This run uses the IHP SG13G2 PDK with a modified .lib file. The gates' delay, capacitance and power values were changed, so the results differ from those of the original IHP SG13G2. The other PDK files (.lef, .gds, wire RC) are unchanged.

## config.mk

```make
export PLATFORM = ihp-sg13g2
export DESIGN_NAME = lz4_job_scheduler
export DESIGN_NICKNAME = d
export VERILOG_FILES = /design/src/rtl/lz4_job_scheduler.sv
export SDC_FILE = /design/constraint.sdc
export NUM_CORES = 1
export LEC_CHECK = 0
export ABC_CLOCK_PERIOD_IN_PS = 1440
export BUFFER_PORTS_ARGS = -buffer_cell sg13g2_buf_2
export CAP_MARGIN = 30
export CORE_MARGIN = 24
export CORE_UTILIZATION = 50
export CTS_CLUSTER_SIZE = 6
export DETAILED_ROUTE_END_ITERATION = 10
export LIB_FILES = /design/modified/sg13g2_stdcell_typ_1p20V_25C.lib
export PLACE_DENSITY_LB_ADDON = 0.15
export SLEW_MARGIN = 20
export SYNTH_ARGS = -nofsm -noshare
export SYNTH_HDL_FRONTEND = slang
export SYNTH_SLANG_ARGS = --single-unit
```

## constraint.sdc

```tcl
create_clock -name clk -period 1.44 [get_ports clk]
set_input_delay 0 -clock clk [delete_from_list [all_inputs] [get_ports clk]]
set_output_delay 0 -clock clk [all_outputs]
set_load 0.02 [all_outputs]
```

## src/rtl/lz4_job_scheduler.sv

```systemverilog
// LZ4 job scheduler: feeds one compression job at a time into the LZ4 core.
// Takes a byte-length descriptor, pulses start and length strobes, streams the
// source dwords under input-FIFO back-pressure and marks the last one with
// data_terminal, then waits for compress_done and reports length and status.
//
// state     | meaning
// ----------+-----------------------------------------------------------------
// IDLE      | job_ready=1, waiting for a descriptor
// START     | one-cycle lz_start_compress pulse
// LEN       | one-cycle lz_file_length_valid strobe, watchdog armed
// FEED      | streaming source dwords, one per cycle when unblocked
// WAIT_DONE | all dwords sent, waiting for lz_compress_done
// REPORT    | one-cycle job_done with job_status / job_clen
module lz4_job_scheduler #(
    parameter logic [19:0] TIMEOUT_CYCLES = 20'hFFFFF,
    parameter logic [31:0] MAX_LEN        = 32'h00400000
) (
    input  logic        clk,
    input  logic        rstN,
    input  logic [31:0] job_len,
    input  logic        job_valid,
    output logic        job_ready,
    input  logic [31:0] src_data,
    input  logic        src_valid,
    output logic        src_rd,
    output logic        lz_start_compress,
    output logic [31:0] lz_file_length,
    output logic        lz_file_length_valid,
    output logic [31:0] lz_idata,
    output logic        lz_idata_req,
    output logic        lz_data_terminal,
    input  logic        lz_mfifo_full,
    input  logic        lz_compress_done,
    input  logic [31:0] lz_compressed_len,
    output logic        busy,
    output logic        job_done,
    output logic [1:0]  job_status,
    output logic [31:0] job_clen
);

    localparam logic [2:0] S_IDLE      = 3'd0;
    localparam logic [2:0] S_START     = 3'd1;
    localparam logic [2:0] S_LEN       = 3'd2;
    localparam logic [2:0] S_FEED      = 3'd3;
    localparam logic [2:0] S_WAIT_DONE = 3'd4;
    localparam logic [2:0] S_REPORT    = 3'd5;

    localparam logic [1:0] ST_OK       = 2'd0;
    localparam logic [1:0] ST_TIMEOUT  = 2'd1;
    localparam logic [1:0] ST_TOO_LONG = 2'd2;
    localparam logic [1:0] ST_EARLY    = 2'd3;

    // Watchdog is a down-counter: loaded with TIMEOUT-1, expires when it is
    // already zero on a cycle without progress, i.e. after TIMEOUT idle cycles.
    localparam logic [19:0] WDOG_LOAD = TIMEOUT_CYCLES - 20'd1;

    logic [2:0]  state;
    logic [31:0] len_q;
    logic [30:0] words_left;
    logic [19:0] wdog;
    logic [1:0]  status_q;
    logic [31:0] clen_q;

    logic [30:0] words_init;
    logic        xfer;
    logic        last_word;
    logic        wdog_zero;
    logic        len_active;

    // Dword count = ceil(len/4); split so the +3 can never overflow 32 bits.
    always_comb begin
        words_init = {1'b0, job_len[31:2]} + {30'd0, |job_len[1:0]};
    end

    // Transfer qualification and length-hold window.
    always_comb begin
        xfer       = (state == S_FEED) && src_valid && !lz_mfifo_full
                     && (words_left != 31'd0);
        last_word  = (words_left == 31'd1);
        wdog_zero  = (wdog == 20'd0);
        len_active = (state == S_LEN) || (state == S_FEED)
                     || (state == S_WAIT_DONE) || (state == S_REPORT);
    end

    // Main sequencer: state, length, dword counter, watchdog and result capture.
    always_ff @(posedge clk or negedge rstN) begin
        if (!rstN) begin
            state      <= S_IDLE;
            len_q      <= 32'd0;
            words_left <= 31'd0;
            wdog       <= 20'd0;
            status_q   <= ST_OK;
            clen_q     <= 32'd0;
        end else begin
            case (state)
                S_IDLE: begin
                    if (job_valid) begin
                        words_left <= words_init;
                        if (job_len == 32'd0) begin
                            len_q    <= 32'd0;
                            status_q <= ST_OK;
                            clen_q   <= 32'd0;
                            state    <= S_REPORT;
                        end else if (job_len > MAX_LEN) begin
                            len_q    <= 32'd0;
                            status_q <= ST_TOO_LONG;
                            clen_q   <= 32'd0;
                            state    <= S_REPORT;
                        end else begin
                            len_q <= job_len;
                            state <= S_START;
                        end
                    end
                end
                S_START: begin
                    state <= S_LEN;
                end
                S_LEN: begin
                    wdog  <= WDOG_LOAD;
                    state <= S_FEED;
                end
                S_FEED: begin
                    // An early done outranks everything, including a terminal
                    // transfer happening in the same cycle.
                    if (lz_compress_done) begin
                        if (xfer) begin
                            words_left <= words_left - 31'd1;
                        end
                        status_q <= ST_EARLY;
                        clen_q   <= lz_compressed_len;
                        state    <= S_REPORT;
                    end else if (xfer) begin
                        words_left <= words_left - 31'd1;
                        wdog       <= WDOG_LOAD;
                        if (last_word) begin
                            state <= S_WAIT_DONE;
                        end
                    end else if (wdog_zero) begin
                        status_q <= ST_TIMEOUT;
                        clen_q   <= 32'd0;
                        state    <= S_REPORT;
                    end else begin
                        wdog <= wdog - 20'd1;
                    end
                end
                S_WAIT_DONE: begin
                    if (lz_compress_done) begin
                        status_q <= ST_OK;
                        clen_q   <= lz_compressed_len;
                        state    <= S_REPORT;
                    end else if (wdog_zero) begin
                        status_q <= ST_TIMEOUT;
                        clen_q   <= 32'd0;
                        state    <= S_REPORT;
                    end else begin
                        wdog <= wdog - 20'd1;
                    end
                end
                S_REPORT: begin
                    state <= S_IDLE;
                end
                default: begin
                    state <= S_IDLE;
                end
            endcase
        end
    end

    // Outputs decoded from state; the data path is combinational so a dword
    // moves in the same cycle the source head is valid and the core has room.
    always_comb begin
        job_ready            = (state == S_IDLE);
        busy                 = (state != S_IDLE);
        lz_start_compress    = (state == S_START);
        lz_file_length_valid = (state == S_LEN);
        lz_file_length       = len_active ? len_q : 32'd0;
        src_rd               = xfer;
        lz_idata_req         = xfer;
        lz_idata             = xfer ? src_data : 32'd0;
        lz_data_terminal     = xfer && last_word;
        job_done             = (state == S_REPORT);
        job_status           = (state == S_REPORT) ? status_q : ST_OK;
        job_clen             = clen_q;
    end

endmodule

```

## ihp-sg13g2_excerpts/config.mk

```make
# Excerpt of ihp-sg13g2/config.mk
# The design's config.mk overrides what is set with ?=.
export DONT_USE_CELLS += \
sg13g2_lgcp_1 \
sg13g2_sighold \
sg13g2_slgcp_1 \
sg13g2_dfrbp_2
export IO_PLACER_V ?= Metal2
export IO_PLACER_H ?= Metal3
export MIN_ROUTING_LAYER    ?= Metal2
export MAX_ROUTING_LAYER    ?= Metal5
```

## ihp-sg13g2_excerpts/tech.lef

```lef
# Excerpt of ihp-sg13g2/lef/sg13g2_tech.lef
LAYER Metal1
  TYPE ROUTING ;
  DIRECTION HORIZONTAL ;
  PITCH 0.42 ;
  WIDTH 0.16 ;
END Metal1
LAYER Metal2
  TYPE ROUTING ;
  DIRECTION VERTICAL ;
  PITCH 0.48 ;
  WIDTH 0.20 ;
END Metal2
LAYER Metal3
  TYPE ROUTING ;
  DIRECTION HORIZONTAL ;
  PITCH 0.42 ;
  WIDTH 0.20 ;
END Metal3
LAYER Metal4
  TYPE ROUTING ;
  DIRECTION VERTICAL ;
  PITCH 0.48 ;
  WIDTH 0.20 ;
END Metal4
LAYER Metal5
  TYPE ROUTING ;
  DIRECTION HORIZONTAL ;
  PITCH 0.42 ;
  WIDTH 0.20 ;
END Metal5
# Excerpt of ihp-sg13g2/lef/sg13g2_stdcell.lef
SITE CoreSite
  CLASS CORE ;
  SIZE 0.48 BY 3.78 ;
END CoreSite
```

## ihp-sg13g2_excerpts/setRC.tcl

```tcl
# Excerpt of ihp-sg13g2/setRC.tcl
# kohm/um and pF/um, for estimates until the routed wires are extracted.
set_layer_rc -layer Metal2 -resistance 2.53519E-03 -capacitance 1.69121E-04
set_layer_rc -layer Metal3 -resistance 1.54329E-03 -capacitance 1.82832E-04
set_layer_rc -layer Metal4 -resistance 6.31424E-04 -capacitance 1.66454E-04
set_layer_rc -layer Metal5 -resistance 6.84051E-04 -capacitance 8.57431E-05
set_wire_rc -signal -resistance 2.07259E-03 -capacitance 1.73072E-04
set_wire_rc -clock -resistance 2.48603E-03 -capacitance 1.44812E-04
```

## ihp-sg13g2_excerpts/modified/cells.lib

```liberty
/* modified .lib: these are not the original PDK's values */
/* Excerpt of the modified library that the flow read. It holds, for a selection of cell families,
   the type with the most instances after synthesis of run 1. It also covers part of the worst setup
   path after layout of run 1. Some of that path's arcs have their delay table, with only the index
   points near the path's slews and loads. The other tables are samples, cut to their first index
   points. Everything else is left out. */
/* /design/modified/sg13g2_stdcell_typ_1p20V_25C.lib (modified) */
library (sg13g2_stdcell_typ_1p20V_25C) {
  delay_model : table_lookup;
  capacitive_load_unit (1,pf);
  leakage_power_unit : "1pW";
  time_unit : "1ns";
  voltage_unit : "1V";
  input_threshold_pct_fall : 50;
  input_threshold_pct_rise : 50;
  nom_voltage : 1.2;
  output_threshold_pct_fall : 50;
  output_threshold_pct_rise : 50;
  slew_lower_threshold_pct_fall : 20;
  slew_lower_threshold_pct_rise : 20;
  slew_upper_threshold_pct_fall : 80;
  slew_upper_threshold_pct_rise : 80;
  power_lut_template (POWER_7x7ds1) {
    variable_1 : input_transition_time;
    variable_2 : total_output_net_capacitance;
  }
  lu_table_template (TIMING_DELAY_7x7ds1) {
    variable_1 : input_net_transition;
    variable_2 : total_output_net_capacitance;
  }
  power_lut_template (passive_POWER_7x1ds1) {
    variable_1 : input_transition_time;
  }
  cell (sg13g2_a21o_1) {
    area : 12.7008;
    cell_leakage_power : 63.3184;
    pin (X) {
      direction : "output";
      function : "((A1*A2)+B1)";
      timing () {
        related_pin : "A1";
        timing_sense : positive_unate;
        timing_type : combinational;
        cell_rise (TIMING_DELAY_7x7ds1) {
          index_1 ("0.0186, 0.0966, 0.174");
          index_2 ("0.001, 0.0234");
          values ( \
            "0.0395767, 0.0742154", \
            "0.0571551, 0.0918549", \
            "0.0696128, 0.104863" \
          );
        }
      }
    }
    pin (A1) {
      direction : "input";
      capacitance : 0.00277193;
    }
    pin (A2) {
      direction : "input";
      capacitance : 0.00286349;
    }
    pin (B1) {
      direction : "input";
      capacitance : 0.00268426;
    }
  }
  cell (sg13g2_and2_1) {
    area : 9.072;
    cell_leakage_power : 103.208;
    pin (X) {
      direction : "output";
      function : "(A*B)";
      timing () {
        related_pin : "B";
        timing_sense : positive_unate;
        timing_type : combinational;
        cell_rise (TIMING_DELAY_7x7ds1) {
          index_1 ("0.0186, 0.0966");
          index_2 ("0.001, 0.0234");
          values ( \
            "0.0361408, 0.0712506", \
            "0.0519088, 0.0874211" \
          );
        }
      }
      internal_power () {
        related_pin : "B";
        rise_power (POWER_7x7ds1) {
          index_1 ("0.0186, 0.0966");
          index_2 ("0.001, 0.0234");
          values ( \
            "0.00715165, 0.00751999", \
            "0.00692602, 0.00725576" \
          );
        }
      }
    }
    pin (A) {
      direction : "input";
      capacitance : 0.00302565;
    }
    pin (B) {
      direction : "input";
      capacitance : 0.00301798;
    }
  }
  cell (sg13g2_buf_1) {
    area : 7.2576;
    cell_leakage_power : 60.6744;
    pin (X) {
      direction : "output";
      function : "A";
    }
    pin (A) {
      direction : "input";
      capacitance : 0.002535;
    }
  }
  cell (sg13g2_buf_2) {
    area : 9.072;
    pin (X) {
      direction : "output";
      function : "A";
      timing () {
        related_pin : "A";
        timing_sense : positive_unate;
        timing_type : combinational;
        cell_rise (TIMING_DELAY_7x7ds1) {
          index_1 ("0.0186, 0.0966");
          index_2 ("0.001, 0.0468");
          values ( \
            "0.0285948, 0.064363", \
            "0.0476893, 0.0840087" \
          );
        }
      }
    }
    pin (A) {
      direction : "input";
      capacitance : 0.00293357;
    }
  }
  cell (sg13g2_buf_4) {
    area : 14.5152;
    pin (X) {
      direction : "output";
      function : "A";
      timing () {
        related_pin : "A";
        timing_sense : positive_unate;
        timing_type : combinational;
        cell_rise (TIMING_DELAY_7x7ds1) {
          index_1 ("0.0186, 0.0966, 0.174");
          index_2 ("0.001, 0.0936, 0.156");
          values ( \
            "0.03614, 0.0747007, 0.0971519", \
            "0.0574066, 0.0965705, 0.118905", \
            "0.0724552, 0.11288, 0.135129" \
          );
        }
      }
    }
    pin (A) {
      direction : "input";
      capacitance : 0.00414641;
    }
  }
  cell (sg13g2_dfrbpq_1) {
    area : 48.9888;
    cell_leakage_power : 367.572;
    pin (Q) {
      direction : "output";
      function : "IQ";
      timing () {
        related_pin : "CLK";
        timing_sense : non_unate;
        timing_type : rising_edge;
        cell_rise (TIMING_DELAY_7x7ds1) {
          index_1 ("0.0186, 0.0966, 0.174");
          index_2 ("0.0234, 0.039, 0.0648");
          values ( \
            "0.115209, 0.137733, 0.175106", \
            "0.135045, 0.15763, 0.194816", \
            "0.14833, 0.170909, 0.208089" \
          );
        }
      }
    }
    pin (CLK) {
      direction : "input";
      capacitance : 0.00285277;
      internal_power () {
        rise_power (passive_POWER_7x1ds1) {
          index_1 ("0.0186, 0.0966");
          values ( \
            "0.00927931, 0.00895482" \
          );
        }
      }
    }
    pin (D) {
      direction : "input";
      capacitance : 0.00146221;
    }
    pin (RESET_B) {
      direction : "input";
      capacitance : 0.00523926;
    }
    ff (IQ,IQN) {
      clear : "RESET_B'";
      clocked_on : "CLK";
      next_state : "D";
    }
  }
  cell (sg13g2_inv_1) {
    area : 5.4432;
    cell_leakage_power : 51.0326;
    pin (Y) {
      direction : "output";
      function : "!(A)";
      timing () {
        related_pin : "A";
        timing_sense : negative_unate;
        timing_type : combinational;
        cell_rise (TIMING_DELAY_7x7ds1) {
          index_1 ("0.0186, 0.0966, 0.174");
          index_2 ("0.0234, 0.039, 0.0648");
          values ( \
            "0.0441464, 0.0666312, 0.103748", \
            "0.0662371, 0.0896178, 0.126855", \
            "0.0837356, 0.109843, 0.148696" \
          );
        }
      }
    }
    pin (A) {
      direction : "input";
      capacitance : 0.00301082;
    }
  }
  cell (sg13g2_mux2_1) {
    area : 18.144;
    cell_leakage_power : 204.461;
    pin (X) {
      direction : "output";
      function : "(!S*A0)+(S*A1)";
      timing () {
        related_pin : "A0";
        timing_sense : positive_unate;
        timing_type : combinational;
        cell_rise (TIMING_DELAY_7x7ds1) {
          index_1 ("0.0186, 0.0966");
          index_2 ("0.001, 0.0234, 0.039");
          values ( \
            "0.0692086, 0.131073, 0.169959", \
            "0.100319, 0.162475, 0.201445" \
          );
        }
      }
    }
    pin (A0) {
      direction : "input";
      capacitance : 0.00369813;
    }
    pin (A1) {
      direction : "input";
      capacitance : 0.00383653;
    }
    pin (S) {
      direction : "input";
      capacitance : 0.00671691;
    }
  }
  cell (sg13g2_nand2_1) {
    area : 7.2576;
    cell_leakage_power : 56.0595;
    pin (Y) {
      direction : "output";
      function : "!(A*B)";
    }
    pin (A) {
      direction : "input";
      capacitance : 0.0034054;
    }
    pin (B) {
      direction : "input";
      capacitance : 0.00351418;
    }
  }
  cell (sg13g2_nand3b_1) {
    area : 12.7008;
    pin (Y) {
      direction : "output";
      function : "!(!A_N*B*C)";
      timing () {
        related_pin : "C";
        timing_sense : negative_unate;
        timing_type : combinational;
        cell_fall (TIMING_DELAY_7x7ds1) {
          index_1 ("0.0186, 0.0966, 0.174");
          index_2 ("0.0234, 0.039, 0.0648");
          values ( \
            "0.131528, 0.193982, 0.297269", \
            "0.152057, 0.214846, 0.318274", \
            "0.169529, 0.233135, 0.336818" \
          );
        }
      }
    }
    pin (A_N) {
      direction : "input";
      capacitance : 0.00262262;
    }
    pin (B) {
      direction : "input";
      capacitance : 0.00350825;
    }
    pin (C) {
      direction : "input";
      capacitance : 0.00352801;
    }
  }
  cell (sg13g2_nor2_1) {
    area : 7.2576;
    cell_leakage_power : 39.8033;
    pin (Y) {
      direction : "output";
      function : "!(A+B)";
    }
    pin (A) {
      direction : "input";
      capacitance : 0.00380085;
    }
    pin (B) {
      direction : "input";
      capacitance : 0.00364882;
    }
  }
  cell (sg13g2_nor3_2) {
    area : 16.3296;
    pin (Y) {
      direction : "output";
      function : "!(A+B+C)";
      timing () {
        related_pin : "C";
        timing_sense : negative_unate;
        timing_type : combinational;
        cell_rise (TIMING_DELAY_7x7ds1) {
          index_1 ("0.174, 0.3294");
          index_2 ("0.001, 0.0468");
          values ( \
            "0.0728983, 0.2727", \
            "0.0899476, 0.324343" \
          );
        }
      }
    }
    pin (A) {
      direction : "input";
      capacitance : 0.00719961;
    }
    pin (B) {
      direction : "input";
      capacitance : 0.00718975;
    }
    pin (C) {
      direction : "input";
      capacitance : 0.00696481;
    }
  }
  cell (sg13g2_o21ai_1) {
    area : 9.072;
    cell_leakage_power : 82.316;
    pin (Y) {
      direction : "output";
      function : "!((A1+A2)*B1)";
      timing () {
        related_pin : "A1";
        timing_sense : negative_unate;
        timing_type : combinational;
        cell_rise (TIMING_DELAY_7x7ds1) {
          index_1 ("0.0186, 0.0966");
          index_2 ("0.001, 0.0234, 0.039");
          values ( \
            "0.0380997, 0.127467, 0.188661", \
            "0.0543485, 0.145938, 0.207293" \
          );
        }
      }
      internal_power () {
        related_pin : "B1";
        rise_power (POWER_7x7ds1) {
          index_1 ("0.0186, 0.0966, 0.174");
          index_2 ("0.001, 0.0234, 0.039");
          values ( \
            "0.00217494, 0.00283448, 0.00282469", \
            "0.00197797, 0.00253137, 0.00258141", \
            "0.0021684, 0.00234559, 0.00252071" \
          );
        }
      }
    }
    pin (A1) {
      direction : "input";
      capacitance : 0.00461902;
    }
    pin (A2) {
      direction : "input";
      capacitance : 0.00457662;
    }
    pin (B1) {
      direction : "input";
      capacitance : 0.00439719;
    }
  }
  cell (sg13g2_or4_1) {
    area : 14.5152;
    cell_leakage_power : 70.7421;
    pin (X) {
      direction : "output";
      function : "(A+B+C+D)";
      timing () {
        related_pin : "A";
        timing_sense : positive_unate;
        timing_type : combinational;
        cell_rise (TIMING_DELAY_7x7ds1) {
          index_1 ("0.0186, 0.0966, 0.174");
          index_2 ("0.001, 0.0234");
          values ( \
            "0.0601195, 0.1221", \
            "0.0984607, 0.160305", \
            "0.124955, 0.187899" \
          );
        }
      }
    }
    pin (A) {
      direction : "input";
      capacitance : 0.00390765;
    }
    pin (B) {
      direction : "input";
      capacitance : 0.0037707;
    }
    pin (C) {
      direction : "input";
      capacitance : 0.00372123;
    }
    pin (D) {
      direction : "input";
      capacitance : 0.00359726;
    }
  }
  cell (sg13g2_tielo) {
    area : 7.2576;
    cell_leakage_power : 31.2379;
    pin (L_LO) {
      direction : "output";
      function : "0";
    }
  }
  cell (sg13g2_xnor2_1) {
    area : 14.5152;
    cell_leakage_power : 83.7498;
    pin (Y) {
      direction : "output";
      function : "!(A^B)";
      timing () {
        related_pin : "A";
        timing_sense : non_unate;
        timing_type : combinational;
        cell_rise (TIMING_DELAY_7x7ds1) {
          index_1 ("0.0186, 0.0966");
          index_2 ("0.001, 0.0234, 0.039");
          values ( \
            "0.0369893, 0.126762, 0.187916", \
            "0.0557177, 0.148636, 0.210038" \
          );
        }
      }
    }
    pin (A) {
      direction : "input";
      capacitance : 0.00781429;
    }
    pin (B) {
      direction : "input";
      capacitance : 0.00707275;
    }
  }
}
```

The following results are with the modified .lib, not the original.
# Cells and area after synthesis of run 1, for the excerpt's cell types
[synth_cell_usage]
columns = ["lib_cell", "n", "total_area_um2"]
rows = [
  ["dfrbpq_1", 111, 5437.8],
  ["o21ai_1", 101, 916.3],
  ["and2_1", 95, 861.8],
  ["nand2_1", 74, 537.1],
  ["inv_1", 66, 359.3],
  ["buf_1", 45, 326.6],
  ["nor2_1", 43, 312.1],
  ["a21o_1", 39, 495.3],
  ["xnor2_1", 20, 290.3],
  ["buf_2", 14, 127.0],
  ["or4_1", 6, 87.1],
  ["nor3_2", 5, 81.6],
  ["buf_4", 4, 58.1],
  ["nand3b_1", 3, 38.1],
  ["mux2_1", 2, 36.3],
  ["tielo", 1, 7.3],
  ["types not in the excerpt (20)", 213, 2394.3],
  ["total", 842, 12366.2],
]

# Cell delays on the worst setup path of the routed design of run 1
# Extracted parasitics: loads include the wires, and delays are computed at the effective capacitance, not at the whole load.
[layout_path_start]
path_type = "reg2out"
launch_clock_arrival_ns = 0.1496
[layout_arcs]
columns = ["lib_cell", "arc", "edges", "input_wire_delay_ns", "input_slew_ns", "fanout", "output_load_pF", "cell_delay_ns", "t_out_ns"]
rows = [
  ["dfrbpq_1", "CLK -> Q", "rise -> rise", 0.0000, 0.0136, 8, 0.0432, 0.1419, 0.2916],
  ["nand3b_1", "C -> Y", "rise -> fall", 0.0004, 0.0936, 8, 0.0519, 0.2648, 0.5568],
  ["nor3_2", "C -> Y", "fall -> rise", 0.0013, 0.2947, 7, 0.0372, 0.2650, 0.8231],
  ["nand2_1", "A -> Y", "rise -> fall", 0.0008, 0.2562, 2, 0.0076, 0.0808, 0.9046],
  ["inv_1", "A -> Y", "fall -> rise", 0.0001, 0.0608, 6, 0.0434, 0.0848, 0.9895],
  ["buf_4", "A -> X", "rise -> rise", 0.0008, 0.0940, 8, 0.0355, 0.0710, 1.0613],
  ["buf_4", "A -> X", "rise -> rise", 0.0005, 0.0268, 8, 0.0346, 0.0521, 1.1139],
  ["buf_1", "A -> X", "rise -> rise", 0.0004, 0.0253, 8, 0.0339, 0.0751, 1.1894],
  ["and2_1", "B -> X", "rise -> rise", 0.0002, 0.0733, 1, 0.0040, 0.0520, 1.2415],
  ["buf_2", "A -> X", "rise -> rise", 0.0000, 0.0157, 1, 0.0261, 0.0471, 1.2887],
]
[layout_path_end]
arrival_time_ns = 1.2893
required_ns = 1.4400
setup_slack_ns = 0.1507

The following results are with the modified .lib, not the original.
==> run metrics, run 1 <==
fraction of synthesized cell area taken by the top area cell type 43.97%; Detailed Place HPWL 24670 um; CTS tree done; clock latency reported for the late side of the worst-skew pair 0.16 ns; worst vdd ir 9.691 mV; family with the most delay on the worst path simple AND/OR/NAND/NOR gates; post-synth cell types 36; sequence of cells on the critical path nand3b_1 -> nor3_2 -> nand2_1 -> inv_1 -> buf_4 -> buf_4 -> buf_1 -> and2_1 -> buf_2; simple-gate area share of the yosys netlist 27.70%; critical path start-end classification flip-flop to output port; via-per-instance ratio 5.965; crit path DAT 1.29 ns; global route overflow 0; routed wire length per instance 27.97 um; Synth area leader sg13g2_dfrbpq_1; core region area 0.02373 mm2; die span in y 205.3 um; crit end category output port; Final Critical Period 1.289 ns; standard cell area after detailed placement 0.01417 mm2; Cell Count, Final, Fillers Out 1142; CTS-repair resized insts 0; Worst Path Buf+Inv 5; Final Instance Area 0.01591 mm2; violated checks fanout limit; Die Span X 205.3 um; RSZ-0062 raised after global routing false; sequential fraction of the synthesis area 43.97%; xor/xnor share of the synthesized area 2.817%; Antenna Diode Count 0; antenna violations before repair 0; clock buffers created by TritonCTS 17; count of synthesis-stage warnings from yosys 1; max-fanout violation count 1; placer's final routability congestion estimate 0.6360; highest-count cells in the layout ignoring fill and taps sg13g2_buf_2 (205), sg13g2_dfrbpq_1 (111), sg13g2_o21ai_1 (101), sg13g2_and2_1 (95), sg13g2_buf_1 (77); worst hold path class input port to flip-flop; worst clock skew 0.01544 ns; Mean Syn Cell Area 14.69 um2; effective utilization at floorplan 52.11%; synthesis-to-layout area growth 28.64%; main combinational cell family by area after synthesis simple AND/OR/NAND/NOR gates; worst endpoint required time 1.44 ns; final-report max-slew violation count 0; share of the synthesized area in compound gates (AO/OA/AOI/OAI) 16.60%; vias after detailed routing 6812; Tightest Pin Transition 0.3332 ns; post-route setup TNS 0 ns; Clock transition at path regs 0.01 ns; maximum root-to-sink buffer count 2; number of global-route vias before repair 6992; Sinks on Clock Net 111; leakage component of the power 343.9 nW; Root Buffer Master sg13g2_buf_8; most frequent standard cell in the layout excluding fill and tap cells sg13g2_buf_2; pin count of the biggest net entering global routing 17; Top-Level Pins 208; Max-slew headroom 86.71%; share of synthesized area spent on multiplexers 0.2934%; fill cell instance count of the final layout 1148; top cells by area, synth sg13g2_dfrbpq_1 (44%), sg13g2_o21ai_1 (7.4%), sg13g2_and2_1 (7.0%); row cnt 40; overall global routing resource usage 9.952%; max-capacitance violation count 0; DRT antenna net count 0; total placed cells including tap cells 1064; proportion of layout cells with a drive suffix above 1 20.84%; final core utilization 67.03%; count of nets after finishing 1245; Slowest cell on crit path sg13g2_nor3_2; die footprint 0.04214 mm2; summed instance area of the synthesized netlist 0.01237 mm2; Power Total 11.27 mW; nature of the critical path startpoint flip-flop; DRC violation count after routing 0; total power divided by cell area 708.2 mW/mm2; global-route wire length before repair 48180 um; register bit count reported by yosys 111; Final setup violation count 0; final hold violations 0; Taps Inserted 0; critical path's largest stage delay 0.27 ns; first-iteration detailed-routing DRC count 345; number of port buffers 198; outcome finished, violations left; Most Frequent Cell on Critical Path sg13g2_buf_4; total wirelength of the detailed-routed design 31940 um; iteration count of the initial detailed-routing pass 4; largest driver fanout on the critical path 8; Final period util 89.53%; maximum frequency from static timing analysis 775.6 MHz; count of mapped cells out of synthesis 842; H-tree lvl count 4
[final timing paths]
kind / from / to / slack (ns) / cells after the start
min in group asynchronous: rstN / wdog[3] / 0.13 / 2
setup reg to reg: state[0] / words_left[15] / 0.27 / 7
hold / removal: job_len[29] / words_left[27] / 0.02 / 4
hold reg to reg: job_clen[28] / job_clen[28] / 0.15 / 2
setup / recovery: state[0] / lz_idata[2] / 0.15 / 9
max in group asynchronous: rstN / words_left[12] / 0.87 / 6
[Yosys cell counts, drive strengths merged]
| master | n |
|---|---|
| nor2b | 5 |
| or3 | 4 |
| and4 | 7 |
| buf | 70 |
| xnor2 | 20 |
| tielo | 1 |
| nand4 | 18 |
| nand3b | 3 |
| and3 | 4 |
| nor3 | 34 |
| nand2b | 13 |
| a22oi | 20 |
| a21oi | 27 |
| a21o | 39 |
| and2 | 95 |
| nand2 | 75 |
| inv | 66 |
| or4 | 6 |
| a221oi | 12 |
| dfrbpq | 111 |
| nand3 | 34 |
| nor4 | 23 |
| nor2 | 44 |
| mux2 | 2 |
| or2 | 4 |
| xor2 | 4 |
| o21ai | 101 |
[where the power goes]
| group | internal, mW | switching [mW] | total [mW] |
|---|---|---|---|
| logic | 1.34 | 2.52 | 3.86 |
| clock network | 1.42 | 0.931 | 2.35 |
| registers | 4.58 | 0.476 | 5.05 |
| total | 7.34 | 3.93 | 11.3 |
[tightest hold or removal path: cells and delay by family]
| family | cells | cell delay [ns] |
|---|---|---|
| AND/OR/NAND/NOR | 1 | 0.04 |
| AO/OA/AOI/OAI | 2 | 0.07 |
| buffers and inverters | 1 | 0.04 |
[metrics by stage]
step | setup slack (ns) | hold slack [ns]
final | 0.1507 | 0.02203
after global routing | 0.008590 | 0.01497
after CTS | 0.1250 | 0.007284
after detailed placement | 0.2898 | 0.08923
after global placement | 0.2913 | 0.08795
after floorplan | 0.5019 | 0.04872
[state kept, by name, indices dropped and copies added (netlist names)]
name and flops:
words_left 31, len_q 23, wdog 20, job_clen 32
status_q 2, state 3
[per-layer routing]
metal	vias to the layer above	part of all wire, %	GRT usage (%)	routed length (um)
Metal3	97	48	16.98	15280
Metal1	3538	-	-	-
Metal5	-	0	0	0
Metal2	3177	50	23.47	16100
Metal4	0	1.8	0	566
[logic make-up (layout without fill, tap and decap cells)]
group / Yosys count / count (layout)
other: 1 / 9
DFF: 111 / 111
xor gates and xnor gates: 24 / 24
AOI/OAI and AO/OA: 199 / 199
buffers and inverters: 136 / 428
muxes: 2 / 2
and+or+nand+nor: 369 / 369
[what timing repair did]
action | CTS | global route
setup buffers | 0 | 0
endpoints found under the hold margin | 64 | 0
hold buffers | 60 | 0
[cell type report]
class,count,area [um2],share of cell area [%]
repair buffers,344,3427,21.54
multi-input cells,594,5864,36.86
clock inverters,1,5.443,0.03422
inverters,66,359.3,2.258
tie cells,9,65.32,0.4106
flip-flops and latches,111,5438,34.18
clock buffers,17,749.3,4.710
No activity file was read; power rests on OpenSTA's default activity.
==> inputs of run 2 (changes only) <==
--- a/config.mk
+++ b/config.mk
@@ -13,6 +13,7 @@
 export CTS_CLUSTER_SIZE = 6
 export DETAILED_ROUTE_END_ITERATION = 10
 export LIB_FILES = /design/modified/sg13g2_stdcell_typ_1p20V_25C.lib
+export MAX_ROUTING_LAYER = Metal4
 export PLACE_DENSITY_LB_ADDON = 0.15
 export SLEW_MARGIN = 20
 export SYNTH_ARGS = -nofsm -noshare
The following results are with the modified .lib, not the original.
==> run 2 against run 1 <==
The flow still finishes with violations (fanout limit). Worst hold slack improved by 0.0019 ns. Final cell count did not move. First-iteration DRC count fell by 5.2%. Largest power group unchanged. Via count fell by 0.34%. Critical path depth stayed put.
==> run metrics, run 2 (same netlist as run 1, synthesis figures left out) <==
outcome finished, violations left; violated checks fanout limit; nature of the critical path startpoint flip-flop; endpoint of the worst-slack reg-to-reg timing path words_left[15]; worst endpoint required time 1.44 ns (about the same); total wirelength of the detailed-routed design 31860 um (-0.26%); largest driver fanout on the critical path 8 (unchanged); antenna violations before repair 0 (unchanged); number of buffers added for setup after CTS 0 (unchanged); maximum root-to-sink buffer count 2 (unchanged); pin count of the biggest net entering global routing 17 (unchanged); count of nets after finishing 1245 (unchanged); CP Capture Point lz_idata[2]; post-route setup TNS 0 ns (unchanged); Final setup violation count 0 (unchanged); Tightest Pin Transition 0.3415 ns (+0.008317 ns); clock buffers created by TritonCTS 17 (unchanged); Root Buffer Master sg13g2_buf_8; flip-flop count of the largest register after layout 32 (unchanged); CTS tree done; critical path start-end classification flip-flop to output port; Internal Pwr Total 7.340 mW (about the same); Detailed Place HPWL 24670 um (unchanged); Comb power frac 34.2% (about the same); via-per-instance ratio 5.945 (-0.34%); highest-count cells in the layout ignoring fill and taps sg13g2_buf_2 (205), sg13g2_dfrbpq_1 (111), sg13g2_o21ai_1 (101), sg13g2_and2_1 (95), sg13g2_buf_1 (77); Final Instance Area 0.01591 mm2 (unchanged); max-capacitance violation count 0 (unchanged); first-iteration detailed-routing DRC count 327 (-5.2%); Antenna Diode Count 0 (unchanged); worst vdd ir 9.802 mV (+1.1%); Power Total 11.26 mW (about the same); total placed cells including tap cells 1064 (unchanged); final hold violations 0 (unchanged); Max-slew headroom 86.38% (-0.33 points); vias after detailed routing 6789 (-0.34%); maximum frequency from static timing analysis 769.9 MHz (-0.74%); placer's final routability congestion estimate 0.8019 (+26%); worst hold path class input port to flip-flop; die footprint 0.04214 mm2 (unchanged); leakage component of the power 343.9 nW (unchanged); switching fraction of total power 34.81% (-0.040 points); clock network fraction of design power 20.9% (about the same); final-report max-slew violation count 0 (unchanged); row cnt 40 (unchanged); P_sw 3.920 mW (-0.18%); global route overflow 0 (unchanged); synthesis-to-layout area growth 28.64% (unchanged); number of global-route vias before repair 7031 (+0.56%); R2R depth 7 (unchanged); effective utilization at floorplan 52.11% (unchanged); final core utilization 67.03% (unchanged); Top-Level Pins 208 (unchanged); Die Span X 205.3 um (unchanged); RSZ-0062 raised after global routing false; die span in y 205.3 um (unchanged); number of port buffers 198 (unchanged); worst-case register-to-register setup slack 0.27 ns (about the same); core region area 0.02373 mm2 (unchanged); Cell Count, Final, Fillers Out 1142 (unchanged); standard cell area after detailed placement 0.01417 mm2 (unchanged); worst clock skew 0.01732 ns (+0.001879 ns); Reg2Reg Launch Point state[0]; critical path launch point state[0]; overall global routing resource usage 13.78% (+3.8 points); Clock transition at path regs 0.01 ns (about the same); max-fanout violation count 1 (unchanged); iteration count of the initial detailed-routing pass 5 (+1); total power divided by cell area 707.8 mW/mm2 (about the same); DRT antenna net count 0 (unchanged); most frequent standard cell in the layout excluding fill and tap cells sg13g2_buf_2; crit path DAT 1.30 ns (about the same); relative contribution of sequential cells to total power 44.9% (about the same); Final period util 90.20% (+0.67 points); clock latency reported for the late side of the worst-skew pair 0.16 ns (about the same); DRC violation count after routing 0 (unchanged); H-tree lvl count 4 (unchanged); Final Critical Period 1.299 ns (+0.009579 ns); Taps Inserted 0 (unchanged); routed wire length per instance 27.90 um (-0.26%); Sinks on Clock Net 111 (unchanged); global-route wire length before repair 48290 um (+0.24%); crit end category output port; proportion of layout cells with a drive suffix above 1 20.84% (unchanged)
-- run 2: cell counts in the layout (fill, tap and decap cells not counted) --
Identical to the previous run, type by type.
-- run 2: cell type report --
cell class	instances	area [um2]
tie	9	65.32
multi-input combinational	594	5864
timing repair buffer	344	3427
clock inverter	1	5.443
fill	1148	7824
clock buffer	17	749.3
sequential	111	5438
inverter	66	359.3
-- run 2: critical path: stages (launching register included) --
cell and delay (ns):
sg13g2_dfrbpq_1 0.14, sg13g2_nand3b_1 0.27, sg13g2_nor3_2 0.26, sg13g2_nand2_1 0.08, sg13g2_inv_1 0.09, sg13g2_buf_4 0.07, sg13g2_buf_4 0.05, sg13g2_buf_1 0.08
sg13g2_and2_1 0.05, sg13g2_buf_2 0.05
-- run 2: timing repair --
action | in CTS | in global routing
gates resized for setup | 0 | 0
hold buffers | 60 | 0
endpoints found under the hold margin | 64 | 0
-- run 2: worst min path at each step --
stage | startpoint | end | cells past startpoint
2_1_floorplan | rstN | job_clen[0] | 0
3_3_place_gp | lz_compressed_len[28] | job_clen[28] | 3
3_5_place_dp | lz_compressed_len[29] | job_clen[29] | 3
4_1_cts | job_len[29] | words_left[27] | 4
5_1_grt | job_len[22] | status_q[1] | 5
6_report | job_len[29] | words_left[27] | 4
-- run 2: routing by layer --
layer / share of wire, % / wire [um] / GRT usage [%] / vias to the layer above
Metal5: 0 / 0 / - / -
Metal4: 2.2 / 700 / 0.3453 / 0
Metal3: 48 / 15210 / 16.97 / 119
Metal2: 50 / 15950 / 23.15 / 3133
Metal1: - / - / - / 3537
-- run 2: power groups by stage --
stage | sequential, mW | combinational (mW) | clock (mW)
2_1_floorplan | 5.18 | 2.42 | 0
3_3_place_gp | 5.04 | 3.67 | 0
3_5_place_dp | 5.05 | 3.71 | 0
4_1_cts | 5.04 | 3.83 | 2.38
5_1_grt | 5.13 | 4.24 | 2.48
6_report | 5.05 | 3.86 | 2.35
-- run 2: metrics by stage --
stage,setup WS [ns],hold slack (ns)
6_report,0.1411,0.02392
5_1_grt,0.004425,0.01794
4_1_cts,0.1250,0.007284
3_5_place_dp,0.2898,0.08923
3_3_place_gp,0.2913,0.08795
2_1_floorplan,0.5019,0.04872
==> inputs of run 3 (changes only) <==
--- a/config.mk
+++ b/config.mk
@@ -15,6 +15,7 @@
 export LIB_FILES = /design/modified/sg13g2_stdcell_typ_1p20V_25C.lib
 export MAX_ROUTING_LAYER = Metal4
 export PLACE_DENSITY_LB_ADDON = 0.15
+export SETUP_SLACK_MARGIN = 0.3
 export SLEW_MARGIN = 20
 export SYNTH_ARGS = -nofsm -noshare
 export SYNTH_HDL_FRONTEND = slang
The following results are with the modified .lib, not the original.
==> run 3 against run 2 <==
The run still ends with fanout limit unresolved. Critical endpoint is now state[0]. Total power grew 1.1%. Critical path depth rose by 9. Worst setup slack better by 0.18 ns. Combinational power grew 2%. Via count rose by 3.1%.
==> run metrics, run 3 (same netlist as run 1, synthesis figures left out) <==
row cnt 40 (unchanged); final hold violations 0 (unchanged); Cell Count, Final, Fillers Out 1179 (+3.2%); max-fanout violation count 1 (unchanged); Comb power frac 34.7% (+0.5 points); Max-slew headroom 86.25% (-0.13 points); Root Buffer Master sg13g2_buf_8; R2R depth 18 (+11); die span in y 205.3 um (unchanged); global route overflow 0 (unchanged); flip-flop count of the largest register after layout 32 (unchanged); Taps Inserted 0 (unchanged); Metal2 Track Usage GR 23.27% (+0.13 points); Metal3 Resource Use GR 17.06% (+0.082 points); proportion of layout cells with a drive suffix above 1 21.46% (+0.62 points); Final Critical Period 1.114 ns (-0.1849 ns); antenna violations before repair 0 (unchanged); Most Frequent Cell on Critical Path sg13g2_buf_1; Detailed Place HPWL 24670 um (unchanged); pin count of the biggest net entering global routing 17 (unchanged); core region area 0.02373 mm2 (unchanged); vias after detailed routing 6999 (+3.1%); synthesis-to-layout area growth 31.31%; effective utilization at floorplan 52.11% (unchanged); busiest metal layer after global routing Metal2; worst-case register-to-register setup slack 0.33 ns (+0.06 ns); Internal Pwr Total 7.396 mW (+0.76%); Final setup violation count 0 (unchanged); DRT antenna net count 0 (unchanged); CTS tree done; sequence of cells on the critical path nor3_1 -> nand4_1 -> buf_1 -> or4_1 -> buf_1 -> buf_1 -> buf_1 -> buf_1 -> buf_1 -> buf_1 -> buf_1 -> buf_1 -> buf_1 -> buf_1 -> buf_1 -> a221oi_1 -> a221oi_1 -> a21oi_1; maximum root-to-sink buffer count 2 (unchanged); largest driver fanout on the critical path 4 (-4); number of global-route vias before repair 7063 (+0.46%); switching fraction of total power 35.00% (+0.19 points); Die Span X 205.3 um (unchanged); worst vdd ir 12.96 mV (+32%); RSZ-0062 raised after global routing true; total power divided by cell area 700.8 mW/mm2 (-1.0%); Reg2Reg Launch Point words_left[15]; leakage component of the power 335.4 nW (-2.5%); number of port buffers 198 (unchanged); crit end category flip-flop; violated checks fanout limit; Top-Level Pins 208 (unchanged); CP Capture Point state[0]; most frequent standard cell in the layout excluding fill and tap cells sg13g2_buf_2; P_sw 3.983 mW (+1.6%); clock buffers created by TritonCTS 17 (unchanged); Clock transition at path regs 0.01 ns (about the same); clock network fraction of design power 20.7% (-0.2 points); Sinks on Clock Net 111 (unchanged); DRC violation count after routing 0 (unchanged); count of nets after finishing 1282 (+3.0%); final core utilization 68.43% (+1.4 points); final-report max-slew violation count 0 (unchanged); Final period util 77.36% (-13 points); routed wire length per instance 27.60 um (-1.1%); maximum frequency from static timing analysis 897.7 MHz (+17%); Antenna Diode Count 0 (unchanged); overall global routing resource usage 13.85% (+0.070 points); hold slack 0.02537 ns (+0.001454 ns); die footprint 0.04214 mm2 (unchanged); critical path start-end classification flip-flop to flip-flop; outcome finished, violations left; highest-count cells in the layout ignoring fill and taps sg13g2_buf_2 (212), sg13g2_dfrbpq_1 (109), sg13g2_buf_1 (106), sg13g2_o21ai_1 (101), sg13g2_and2_1 (95); iteration count of the initial detailed-routing pass 4 (-1); Tightest Pin Transition 0.3448 ns (+0.003278 ns); via-per-instance ratio 5.936 (-0.14%); total wirelength of the detailed-routed design 32540 um (+2.1%); critical path's largest stage delay 0.19 ns (-0.08 ns); critical path launch point words_left[15]; crit path DAT 1.20 ns (-0.10 ns); global-route wire length before repair 48500 um (+0.43%); worst hold path class input port to flip-flop; Slowest cell on crit path sg13g2_or4_1; clock latency reported for the late side of the worst-skew pair 0.16 ns (about the same); placer's final routability congestion estimate 0.8019 (unchanged); relative contribution of sequential cells to total power 44.6% (-0.3 points); endpoint of the worst-slack reg-to-reg timing path state[0]; first-iteration detailed-routing DRC count 342 (+4.6%); max-capacitance violation count 0 (unchanged); worst clock skew 0.01888 ns (+0.001558 ns); post-route setup TNS 0 ns (unchanged); H-tree lvl count 4 (unchanged); worst endpoint required time 1.53 ns (+0.09 ns); Metal4 Usage GRT 0.3453% (unchanged); nature of the critical path startpoint flip-flop; total placed cells including tap cells 1064 (unchanged)
==> run 3: cell types whose count changed in the layout (fill, tap and decap cells not counted), sizes merged <==
cell,delta
buf,+37
==> run 3: worst max-delay path: cells and delay by family (launching register included) <==
kind	cells	cell delay [ns]
AO/OA/AOI/OAI	3	0.13
AND/OR/NAND/NOR	3	0.42
flip-flops	1	0.10
buffers and inverters	12	0.39
==> run 3: cell type report <==
cell class,instances,area (um2)
fillers,1122,7493
tie cells,9,65.32
clock inverters,1,5.443
flip-flops and latches,111,5441
clock buffers,17,749.3
inverters,66,361.1
repair buffers,381,3716
multi-input cells,594,5900
==> run 3: repair_timing <==
action,CTS,global route
hold buffers,60,0
setup buffers,9,28
endpoints found under the hold margin,64,0
pin swaps,5,9
gates resized for setup,1,8
setup endpoints to repair,39,89
==> run 3: worst min-delay path by stage <==
| stage | to | slack (ns) | startpoint | cells past startpoint |
|---|---|---|---|---|
| floorplan | job_clen[0] | 0.05 | rstN | 0 |
| global placement | job_clen[28] | 0.09 | lz_compressed_len[28] | 3 |
| detailed placement | job_clen[29] | 0.09 | lz_compressed_len[29] | 3 |
| CTS | words_left[27] | 0.007 | job_len[29] | 4 |
| global route | status_q[1] | 0.02 | job_len[22] | 5 |
| finish | words_left[27] | 0.03 | job_len[29] | 4 |
==> run 3: metrics by stage <==
stage               setup slack [ns]  instance area [um2]  power [mW]
floorplan                     0.5019                12430       7.600
finish                        0.3260                16240       11.38
CTS                           0.3002                15980       11.27
global route                  0.2632                16240       11.95
detailed placement            0.2898                14170       8.763
global placement              0.2913                14170       8.714
==> run 3: per-layer routing <==
metal,share of wire [%],wire length [um],vias to the layer above
Metal3,47,15450,161
Metal4,2.5,798,0
Metal5,0,0,-
Metal1,-,-,3620
Metal2,50,16300,3218
==> run 3: power by group through the flow <==
stage / logic, mW / registers, mW / clock network (mW)
3_3_place_gp: 3.67 / 5.04 / 0
5_1_grt: 4.32 / 5.15 / 2.48
4_1_cts: 3.85 / 5.04 / 2.38
3_5_place_dp: 3.71 / 5.05 / 0
6_report: 3.95 / 5.08 / 2.36
2_1_floorplan: 2.42 / 5.18 / 0
